### src/rtl/cpu_types_pkg.sv
// Shared datapath types for the pipelined MIPS core: decoded control bundle
// and the decode->execute latch contents.
package cpu_types_pkg;

  localparam int CPU_WORD_W = 32;
  localparam int CPU_REG_W  = 5;

  typedef enum logic [3:0] {
    ALU_SLL, ALU_SRL, ALU_ADD, ALU_SUB, ALU_AND,
    ALU_OR, ALU_XOR, ALU_NOR, ALU_SLT, ALU_SLTU
  } aluop_t;

  typedef struct packed {
    aluop_t aluop;
    logic   alusrc;
    logic   regwen;
    logic   dren;
    logic   dwen;
    logic   memtoreg;
    logic   halt;
  } ctrl_t;

  typedef struct packed {
    logic                  valid;
    ctrl_t                 ctrl;
    logic [CPU_REG_W-1:0]  rsel1;
    logic [CPU_REG_W-1:0]  rsel2;
    logic [CPU_REG_W-1:0]  wsel;
    logic [CPU_WORD_W-1:0] rdat1;
    logic [CPU_WORD_W-1:0] rdat2;
    logic [CPU_WORD_W-1:0] imm;
    logic [CPU_WORD_W-1:0] npc;
  } id_ex_t;

  // All-zero so a bubble presents wsel=0 and cannot raise a false hazard.
  localparam id_ex_t BUBBLE_ID_EX = '0;

endpackage

### src/rtl/sat_counter.sv
// Up-counter that sticks at its all-ones value instead of wrapping.
module sat_counter #(
  parameter int W = 16
) (
  input  logic         CLK,
  input  logic         nRST,
  input  logic         inc,
  output logic [W-1:0] count
);

  always_ff @(posedge CLK or negedge nRST) begin
    if (!nRST) begin
      count <= '0;
    end else if (inc && (count != {W{1'b1}})) begin
      count <= count + 1'b1;
    end
  end

endmodule

### src/rtl/id_ex_latch.sv
// Decode->execute pipeline register with flush/load-use bubbles, same-cycle
// writeback bypass on capture, global freeze and a saturating bubble counter.
module id_ex_latch
  import cpu_types_pkg::*;
#(
  parameter int WORD_W = CPU_WORD_W,
  parameter int REG_W  = CPU_REG_W,
  parameter int CNT_W  = 16
) (
  input  logic              CLK,
  input  logic              nRST,
  input  logic              en,
  input  logic              flush,
  input  logic              hazard_dec,
  input  logic [1:0]        rport_dec,
  input  logic [WORD_W-1:0] wdat_mem,
  input  logic              d_valid,
  input  ctrl_t             d_ctrl,
  input  logic [REG_W-1:0]  d_rsel1,
  input  logic [REG_W-1:0]  d_rsel2,
  input  logic [REG_W-1:0]  d_wsel,
  input  logic [WORD_W-1:0] d_rdat1,
  input  logic [WORD_W-1:0] d_rdat2,
  input  logic [WORD_W-1:0] d_imm,
  input  logic [WORD_W-1:0] d_npc,
  output logic              e_valid,
  output ctrl_t             e_ctrl,
  output logic [REG_W-1:0]  e_rsel1,
  output logic [REG_W-1:0]  e_rsel2,
  output logic [REG_W-1:0]  e_wsel,
  output logic [WORD_W-1:0] e_rdat1,
  output logic [WORD_W-1:0] e_rdat2,
  output logic [WORD_W-1:0] e_imm,
  output logic [WORD_W-1:0] e_npc,
  output logic [CNT_W-1:0]  bubble_cnt
);

  id_ex_t ex_q;
  id_ex_t ex_nxt;
  logic   bubble;
  logic   bubble_inc;

  assign bubble = flush | hazard_dec;

  // Flushing an already-empty slot loses nothing, so it is not counted.
  assign bubble_inc = en & bubble & (d_valid | hazard_dec);

  always_comb begin
    ex_nxt = BUBBLE_ID_EX;
    if (!bubble) begin
      ex_nxt.valid = d_valid;
      ex_nxt.ctrl  = d_ctrl;
      ex_nxt.rsel1 = d_rsel1;
      ex_nxt.rsel2 = d_rsel2;
      ex_nxt.wsel  = d_wsel;
      ex_nxt.rdat1 = rport_dec[0] ? wdat_mem : d_rdat1;
      ex_nxt.rdat2 = rport_dec[1] ? wdat_mem : d_rdat2;
      ex_nxt.imm   = d_imm;
      ex_nxt.npc   = d_npc;
    end
  end

  always_ff @(posedge CLK or negedge nRST) begin
    if (!nRST) begin
      ex_q <= BUBBLE_ID_EX;
    end else if (en) begin
      ex_q <= ex_nxt;
    end
  end

  assign e_valid = ex_q.valid;
  assign e_ctrl  = ex_q.ctrl;
  assign e_rsel1 = ex_q.rsel1;
  assign e_rsel2 = ex_q.rsel2;
  assign e_wsel  = ex_q.wsel;
  assign e_rdat1 = ex_q.rdat1;
  assign e_rdat2 = ex_q.rdat2;
  assign e_imm   = ex_q.imm;
  assign e_npc   = ex_q.npc;

  sat_counter #(.W(CNT_W)) u_bubble_cnt (
    .CLK   (CLK),
    .nRST  (nRST),
    .inc   (bubble_inc),
    .count (bubble_cnt)
  );

endmodule

### config.mk
export PLATFORM = asap7
export DESIGN_NAME = id_ex_latch
export DESIGN_NICKNAME = d
export VERILOG_FILES = /design/src/rtl/cpu_types_pkg.sv /design/src/rtl/sat_counter.sv /design/src/rtl/id_ex_latch.sv
export SDC_FILE = /design/constraint.sdc
export NUM_CORES = 1
export LEC_CHECK = 0
export BUFFER_PORTS_ARGS = -buffer_cell BUFx3_ASAP7_75t_R
export CELL_PAD_IN_SITES_DETAIL_PLACEMENT = 0
export CELL_PAD_IN_SITES_GLOBAL_PLACEMENT = 1
export CORE_MARGIN = 2
export CORE_UTILIZATION = 39
export CORNER = BC
export DETAILED_ROUTE_END_ITERATION = 8
export HOLD_SLACK_MARGIN = 2.0
export PLACE_DENSITY = 0.89
export SLEW_MARGIN = 20
export SYNTH_ARGS = -nofsm -noshare
export SYNTH_HDL_FRONTEND = slang
export SYNTH_HIERARCHICAL = 1
export SYNTH_MINIMUM_KEEP_SIZE = 0
export SYNTH_SLANG_ARGS = --single-unit
export TNS_END_PERCENT = 20
### constraint.sdc
# times in ps, capacitances in fF
create_clock -name CLK -period 270 [get_ports CLK]
set_clock_uncertainty 10 [all_clocks]
set_input_delay 54 -clock CLK [delete_from_list [all_inputs] [get_ports CLK]]
set_output_delay 54 -clock CLK [all_outputs]
set_load 0.5 [all_outputs]
==> results_dict.tcl, run 1 <==
set metrics [dict create \
    netlist_area_um2 114 \
    instances_no_fill 1608 \
    grt_max_degree 95 \
    drtAntennaViolNets 0 \
    htreeDepth 4 \
    area_growth_syn_to_layout_pct 55.7 \
    vias 10400 \
    syn_area_per_cell_um2 0.158 \
    hold_ws_ps 2.86 \
    min-delay-path-class "in -> reg" \
    drive_gt1_share_pct 52.4 \
    fmax_mhz 4630 \
    m4_length_um 615 \
    place_area_um2 155 \
    maxSlewViolCount 0 \
    initial_core_util_pct 40.1 \
    fin_crit_sh_pct 79.9 \
    path_cells "OR4x1 > OR3x1 > OR4x1 > XNOR2x1" \
    dieWidth_um 21.1 \
    cts_tree "built" \
    io_pins 363 \
    utilization_pct 62.4 \
    max-cap-violations 0 \
    final_net_count 1664 \
    grt_pass1_vias 9198 \
    cp_slowest_cell "DFFASRHQNx1" \
    worst_slew_pin_slew_ps 143 \
    wirelength_m2_um 1300 \
    synthDistinctLibCells 22 \
    fin_area_um2 178 \
    grt_pass1_wl_um 5520 \
    setup_viol 0 \
    hpwlAfterDp_um 2680 \
    critPathKind "reg -> reg" \
    fillers 1337 \
    drc 0 \
    max_stage_delay_ps 60 \
    yosys_warnings 33 \
    numPortBuffers 362 \
    path_max_fanout 8 \
    cts.sinks 170 \
    yosysSeqAreaShare_pct 56.4 \
    ctsRootBufferMaster "BUFx4" \
    multiInputGateArea_um2 37.8 \
    power.density_nw_per_um2 12100 \
    min_period_ps 216 \
    worstPathArrival_ps 254 \
    worst-endpoint-required_ps 308 \
    cp-start-kind "flop" \
    clk_pin_slew_worst_paths_ps 17 \
    hold_viol_final 0 \
    clock_latency_ps 63 \
    placementRows 62 \
    m3RoutedLength_um 1660 \
    max_slew_margin_pct 55.2 \
    register_area_um2 64.4 \
    die_area_um2 446 \
    synthCells 722 \
    rsz0062_at_grt "false" \
    cp-end-kind "flop" \
    p_leak_nw 87.2 \
    track_usage_pct 9.80 \
    antenna_cells 0 \
    vdd_drop_max_mv 5.83 \
    overflow 0 \
    clk_path_buf_depth 2 \
    synth-seq-cells 170 \
    status "complete, no violations" \
    die_y_um 21.1 \
    core_um2 285 \
    finalSetupTns_ps 0 \
    drt-total-wl_um 3800 \
    first_iter_violations 265 \
    place_congestion 0.583 \
    cts_made_buffers 17 \
    first_pass_iters 3 \
    dpl.cell_count 1344 \
    avgRoutedWirePerCell_um 2.36 \
    avgViaCountPerCell 6.44 \
    crit_top_cell "OR4x1" \
]
-- logic make-up after synthesis --
group           count (synthesis)  share of synthesized area, %
compound gates                229                          24.4
xor+xnor                        9                          1.32
buf+inv                       221                          10.3
flops                         170                          56.4
other cells                     2                        0.0766
simple gates                   91                          7.47
-- Yosys cell counts --
library cell  instances  area (um2)
AND2x2               66        5.77
AO21x1               67        5.86
AO22x1               94        12.3
AO22x2               60        8.75
AOI21x1               1       0.117
BUFx2                37        2.70
BUFx6f               10        1.46
DFFASRHQNx1         170        64.4
INVx1               173        7.57
INVx3                 1      0.0729
NAND2x1               1      0.0875
NOR2x1                2       0.175
NOR3x1                3       0.481
NOR3x2                1       0.292
OA21x2                4       0.408
OAI21x1               3       0.350
OR3x1                 9       0.787
OR4x1                 8       0.816
OR5x1                 1       0.117
TIEHIx1               2      0.0875
XNOR2x1               4       0.700
XNOR2x2               5       0.802
-- state kept, by name, summed over array words and instances (netlist names) --
register	count
e_imm	32
e_npc	32
e_rdat1	32
e_rdat2	32
u_bubble_cnt/count	16
e_ctrl	10
e_rsel1	5
e_rsel2	5
e_wsel	5
e_valid	1
-- through the flow --
step	total power [mW]	setup slack [ps]
after floorplan	1.01	66.6
after detailed placement	1.26	45.0
after global placement	1.25	44.8
final	2.16	54.2
after CTS	2.16	52.2
after global routing	2.22	47.2
-- power breakdown --
part	internal, mW	switching [mW]
registers	0.711	0.0409
logic	0.336	0.234
clock network	0.410	0.427
-- path summary, 6_finish.rpt --
| check | cells after the start | from | endpoint | slack [ps] |
|---|---|---|---|---|
| max in group asynchronous | 3 | nRST | e_rdat2[1] | 158 |
| min in group asynchronous | 2 | nRST | u_bubble_cnt/count[12] | 7 |
| worst max register to register | 4 | u_bubble_cnt/count[3] | u_bubble_cnt/count[10] | 54 |
| worst min register to register | 1 | u_bubble_cnt/count[15] | u_bubble_cnt/count[15] | 30 |
| worst min-delay path | 3 | d_rdat1[2] | e_rdat1[2] | 3 |
| worst max-delay path | 4 | u_bubble_cnt/count[3] | u_bubble_cnt/count[10] | 54 |
-- placed cells by master (no fill, tap or decap), drive strengths merged --
cell type	instances
NAND2	1
OAI21	3
AO21	67
INV	182
OR4	8
BUF	627
XNOR2	9
NOR2	2
AND2	66
AO22	154
OR5	1
DFFASRHQN	170
OA21	4
OR3	9
TIEHI	170
CKINVDC	6
NOR3	4
AOI21	1
-- cell type report --
type | count | share of cell area, %
inverter | 174 | 4.30
timing repair buffer | 609 | 28.4
tap | 124 | 2.03
clock inverter | 14 | 1.56
multi-input combinational | 329 | 21.3
tie | 170 | 4.18
sequential | 170 | 36.3
clock buffer | 18 | 1.99
-- critical path: cells and delay by family, from the launching register on --
| kind | cells | cell delay, ps |
|---|---|---|
| xor+xnor | 1 | 10 |
| flops | 1 | 60 |
| simple gates | 3 | 120 |
-- routing by layer --
layer | track usage [%] | up-vias
M1 | - | 3692
M5 | 3.79 | 2
M7 | 0 | -
M3 | 17.3 | 895
M6 | 0 | 0
M2 | 21.1 | 5550
M4 | 6.55 | 214
-- timing repair --
item / CTS / global route
endpoints found under the hold margin: 153 / 33
resized for setup: 0 / 0
hold buffers: 199 / 33
setup buffers: 0 / 0
No activity file was read; power rests on OpenSTA's default activity.
==> run 2, diff against run 1 <==
==> constraint.sdc (replaced) <==
# times in ps, capacitances in fF
create_clock -name CLK -period 210 [get_ports CLK]
set_clock_uncertainty 10 [all_clocks]
set_input_delay 42 -clock CLK [delete_from_list [all_inputs] [get_ports CLK]]
set_output_delay 42 -clock CLK [all_outputs]
set_load 0.5 [all_outputs]
==> results_dict.tcl, run 2 (same netlist as run 1, synthesis figures left out) <==
set metrics [dict create \
    status "complete, no violations" \
    holdPathStages 4 \
    die_area_um2 446 \
    hold_path_end "e_rdat1[18]" \
    drc 0 \
    r2r_start "u_bubble_cnt/count[0]" \
    utilization_pct 67.8 \
    hpwlAfterDp_um 2770 \
    worstPathArrival_ps 149 \
    rsz0062_at_grt "false" \
    dpl.cell_count 1363 \
    p_sw_share_pct 31.2 \
    final_net_count 1868 \
    crit_top_cell "BUFx3" \
    placementRows 62 \
    fin_area_um2 193 \
    p_leak_nw 98.0 \
    dieWidth_um 21.1 \
    area_growth_syn_to_layout_pct 69.0 \
    cts_made_buffers 17 \
    r2r_cells 4 \
    cts.sinks 170 \
    final_cell_mix "BUFx2, BUFx3, INVx1" \
    critPathKind "reg -> out" \
    power.density_nw_per_um2 15200 \
    combPwrFrac_pct 29.7 \
    vias 11400 \
    track_usage_pct 10.5 \
    min-delay-path-class "in -> reg" \
    fillers 1197 \
    postCtsSetupBuffers 0 \
    drive_gt1_share_pct 58.2 \
    place_congestion 0.573 \
    ctsRootBufferMaster "BUFx4" \
    overflow 0 \
    clk_pin_slew_worst_paths_ps 13 \
    antenna_cells 0 \
    hold_ws_ps 3.85 \
    cp-end-kind "output pin" \
    power.share.sequential_pct 32.4 \
    final_common_cell "BUFx2" \
    grt_pass1_wl_um 5880 \
    io_pins 363 \
    drtAntennaViolNets 0 \
    hold_viol_final 0 \
    die_y_um 21.1 \
    place_area_um2 157 \
    fmax_mhz 4980 \
    cp_slowest_cell "DFFASRHQNx1" \
    m3RoutedLength_um 1960 \
    numPortBuffers 362 \
    ff2ff_setup_slack_ps 13 \
    max-cap-violations 0 \
    hp-start "wdat_mem[18]" \
    path_max_fanout 3 \
    worst_slew_pin_slew_ps 104 \
    power_frac_clock_pct 37.8 \
    htreeDepth 4 \
    initial_core_util_pct 40.1 \
    p_int_mw 2.02 \
    fin_crit_sh_pct 95.6 \
    path_cells "BUFx3 > INVx1 > BUFx3" \
    avgViaCountPerCell 6.30 \
    drt-total-wl_um 4200 \
    max_stage_delay_ps 43 \
    m4_length_um 676 \
    switchingPower_mw 0.917 \
    instances_no_fill 1811 \
    first_iter_violations 270 \
    clk_path_buf_depth 2 \
    grt_max_degree 36 \
    r2r-end "u_bubble_cnt/count[10]" \
    max_slew_margin_pct 67.4 \
    wirelength_m2_um 1320 \
    avgRoutedWirePerCell_um 2.32 \
    vdd_drop_max_mv 6.50 \
    cts_tree "built" \
    worst-endpoint-required_ps 158 \
    grt_pass1_vias 9838 \
    clock_latency_ps 64 \
    cp-start-kind "flop" \
    first_pass_iters 4 \
    setup_viol 0 \
    min_period_ps 201 \
    core_um2 285 \
    maxSlewViolCount 0 \
]
==> run 2: changes by cell type in the layout (fill, tap and decap cells not counted), sizes merged <==
cell	change
BUF	+206
CKINVDC	-2
INV	-1
==> run 2: power groups by stage <==
stage               Clock [mW]  Combinational [mW]  Sequential (mW)
floorplan                    0               0.315            0.978
global placement             0               0.673            0.970
detailed placement           0               0.677            0.971
CTS                       1.12               0.799            0.953
global route              1.16               0.911            0.956
finish                    1.11               0.875            0.953
==> run 2: what timing repair did <==
item                                   4_1_cts  5_1_grt
setup endpoints to repair                    0        1
hold buffers                               280      137
resized for setup                            0        1
endpoints found under the hold margin      187       70
==> run 2: how the worst max path moves through the flow <==
stage | from | end | cells past startpoint
6_report | u_bubble_cnt/count[1] | bubble_cnt[1] | 3
5_1_grt | u_bubble_cnt/count[1] | bubble_cnt[1] | 3
4_1_cts | u_bubble_cnt/count[11] | bubble_cnt[11] | 3
3_5_place_dp | flush | u_bubble_cnt/count[5] | 7
3_3_place_gp | flush | u_bubble_cnt/count[5] | 7
2_1_floorplan | u_bubble_cnt/count[3] | u_bubble_cnt/count[10] | 5
==> run 2: cell type report <==
type	instances	area [um2]	share of cell area, %
clock buffers	20	4.07	2.11
clock inverters	11	2.01	1.04
inverters	174	7.65	3.97
multi-input cells	329	37.8	19.6
flip-flops and latches	170	64.4	33.4
well taps	124	3.62	1.87
tie cells	170	7.44	3.85
repair buffers	813	65.9	34.2
==> run 2: worst max-delay path: cells and delay by family (launching register included) <==
family,cells,cell delay (ps)
buffers and inverters,3,42
DFF,1,43
==> run 2: per-layer routing <==
metal,part of all wire [%],GRT usage (%)
M6,0,0
M7,0,0
M4,16,6.90
M5,5.8,4.00
M3,47,19.7
M2,31,21.0
==> run 2: through the flow <==
stage	TNS (ps)	worst slack (ps)	total power [mW]
floorplan	0	11.1	1.29
global placement	-2.49	-2.49	1.64
detailed placement	-6.95	-5.16	1.65
CTS	0	3.42	2.87
global route	0	2.28	3.03
finish	0	9.17	2.94
==> run 3, diff against run 2 <==
--- a/config.mk
+++ b/config.mk
@@ -14,6 +14,7 @@
 export DETAILED_ROUTE_END_ITERATION = 8
 export HOLD_SLACK_MARGIN = 2.0
 export PLACE_DENSITY = 0.89
+export RECOVER_POWER = 25
 export SLEW_MARGIN = 20
 export SYNTH_ARGS = -nofsm -noshare
 export SYNTH_HDL_FRONTEND = slang
==> results_dict.tcl, run 3 (same netlist as run 1, synthesis figures left out) <==
set metrics [dict create \
    status "complete, no violations" \
    holdPathStages 4 \
    grt_pass1_wl_um 5880 \
    max-cap-violations 0 \
    placementRows 62 \
    crit_top_cell "BUFx3" \
    avgViaCountPerCell 6.31 \
    fin_crit_sh_pct 95.6 \
    worst-endpoint-required_ps 158 \
    dpl.cell_count 1363 \
    io_pins 363 \
    grt_max_degree 36 \
    worst_slew_pin_slew_ps 103 \
    r2r_start "u_bubble_cnt/count[0]" \
    final_common_cell "BUFx2" \
    drtAntennaViolNets 0 \
    max_slew_margin_pct 67.8 \
    min-delay-path-class "in -> reg" \
    clk_path_buf_depth 2 \
    drc 0 \
    critPathTopFamily "flip-flops" \
    r2r_cells 4 \
    path_cells "BUFx3 > INVx1 > BUFx3" \
    hpwlAfterDp_um 2770 \
    clock_latency_ps 64 \
    rsz0062_at_grt "false" \
    instances_no_fill 1811 \
    cp_slowest_cell "DFFASRHQNx1" \
    dieWidth_um 21.1 \
    setup_viol 0 \
    drive_gt1_share_pct 58.2 \
    cts.sinks 170 \
    numPortBuffers 362 \
    path_max_fanout 3 \
    first_pass_iters 4 \
    hp-start "wdat_mem[18]" \
    min_period_ps 201 \
    final_cell_mix "BUFx2, BUFx3, INVx1" \
    crit_buf_inv 3 \
    htreeDepth 4 \
    critPathKind "reg -> out" \
    utilization_pct 67.6 \
    first_iter_violations 265 \
    grt_pass1_vias 9838 \
    finalSetupTns_ps 0 \
    drt-total-wl_um 4200 \
    cts_made_buffers 17 \
    initial_core_util_pct 40.1 \
    place_congestion 0.573 \
    vias 11400 \
    vdd_drop_max_mv 6.49 \
    maxSlewViolCount 0 \
    overflow 0 \
    antenna_cells 0 \
    max_stage_delay_ps 43 \
    hold_ws_ps 3.88 \
    p_leak_nw 97.4 \
    die_area_um2 446 \
    hold_path_end "e_rdat1[18]" \
    core_um2 285 \
    power.density_nw_per_um2 15300 \
    cp-end-kind "output pin" \
    final_net_count 1868 \
    avgRoutedWirePerCell_um 2.32 \
    cts_tree "built" \
    r2r-end "u_bubble_cnt/count[10]" \
    finalPower_mw 2.94 \
    clk_pin_slew_worst_paths_ps 13 \
    fillers 1205 \
    multiInputGateArea_um2 37.8 \
    cp-start-kind "flop" \
    ctsRootBufferMaster "BUFx4" \
    die_y_um 21.1 \
    worstPathArrival_ps 149 \
    area_growth_syn_to_layout_pct 68.5 \
    register_area_um2 64.4 \
    ff2ff_setup_slack_ps 13 \
    fmax_mhz 4980 \
    track_usage_pct 10.5 \
    hold_viol_final 0 \
    postCtsSetupBuffers 0 \
]
run 3: changes by cell type in the layout (fill, tap and decap cells not counted):
cell	delta
BUFx2	+10
BUFx6f	-7
BUFx3	-3
run 3: metrics by stage:
| step | cell area, um2 | setup slack, ps |
|---|---|---|
| floorplan | 122 | 11.1 |
| finish | 192 | 9.19 |
| CTS | 183 | 3.42 |
| global route | 192 | 2.28 |
| global placement | 157 | -2.49 |
| detailed placement | 157 | -5.16 |
run 3: what timing repair did:
action                                  4_1_cts  5_1_grt
gates resized for setup                       0        1
endpoints found under the setup margin        0        1
hold buffers                                280      137
endpoints found under the hold margin       187       70
run 3: where the power goes:
| part | total [mW] | switching (mW) | internal [mW] |
|---|---|---|---|
| combinational | 0.870 | 0.352 | 0.517 |
| sequential | 0.953 | 0.0392 | 0.914 |
| clock | 1.11 | 0.526 | 0.588 |
| total | 2.94 | 0.917 | 2.02 |
run 3: routing by layer:
metal / vias to the layer above / routed length [um] / GRT usage, %
M7: - / 0 / 0
M6: 0 / 0 / 0
M5: 2 / 242 / 4.00
M4: 224 / 667 / 6.90
M3: 1040 / 1970 / 19.7
M2: 6061 / 1320 / 21.0
M1: 4099 / - / -
run 3: worst max path at each step:
stage / start / end / slack [ps] / cells after the start
after global routing: u_bubble_cnt/count[1] / bubble_cnt[1] / 2 / 3
after CTS: u_bubble_cnt/count[11] / bubble_cnt[11] / 3 / 3
after detailed placement: flush / u_bubble_cnt/count[5] / -5 / 7
after floorplan: u_bubble_cnt/count[3] / u_bubble_cnt/count[10] / 11 / 5
after global placement: flush / u_bubble_cnt/count[5] / -2 / 7
final: u_bubble_cnt/count[1] / bubble_cnt[1] / 9 / 3
run 3: worst register-to-register path: cells and delay by family, from the launching register on:
family | cells | stage delay [ps]
AND/OR/NAND/NOR | 3 | 113
XOR/XNOR | 1 | 11
flip-flops | 1 | 50
run 3: area by class of cell:
class	instances	area share (%)
Timing Repair Buffer	813	34.0
Clock inverter	11	1.05
Tie cell	170	3.86
Tap cell	124	1.88
Sequential cell	170	33.5
Multi-Input combinational cell	329	19.7
Clock buffer	20	2.11
Inverter	174	3.98
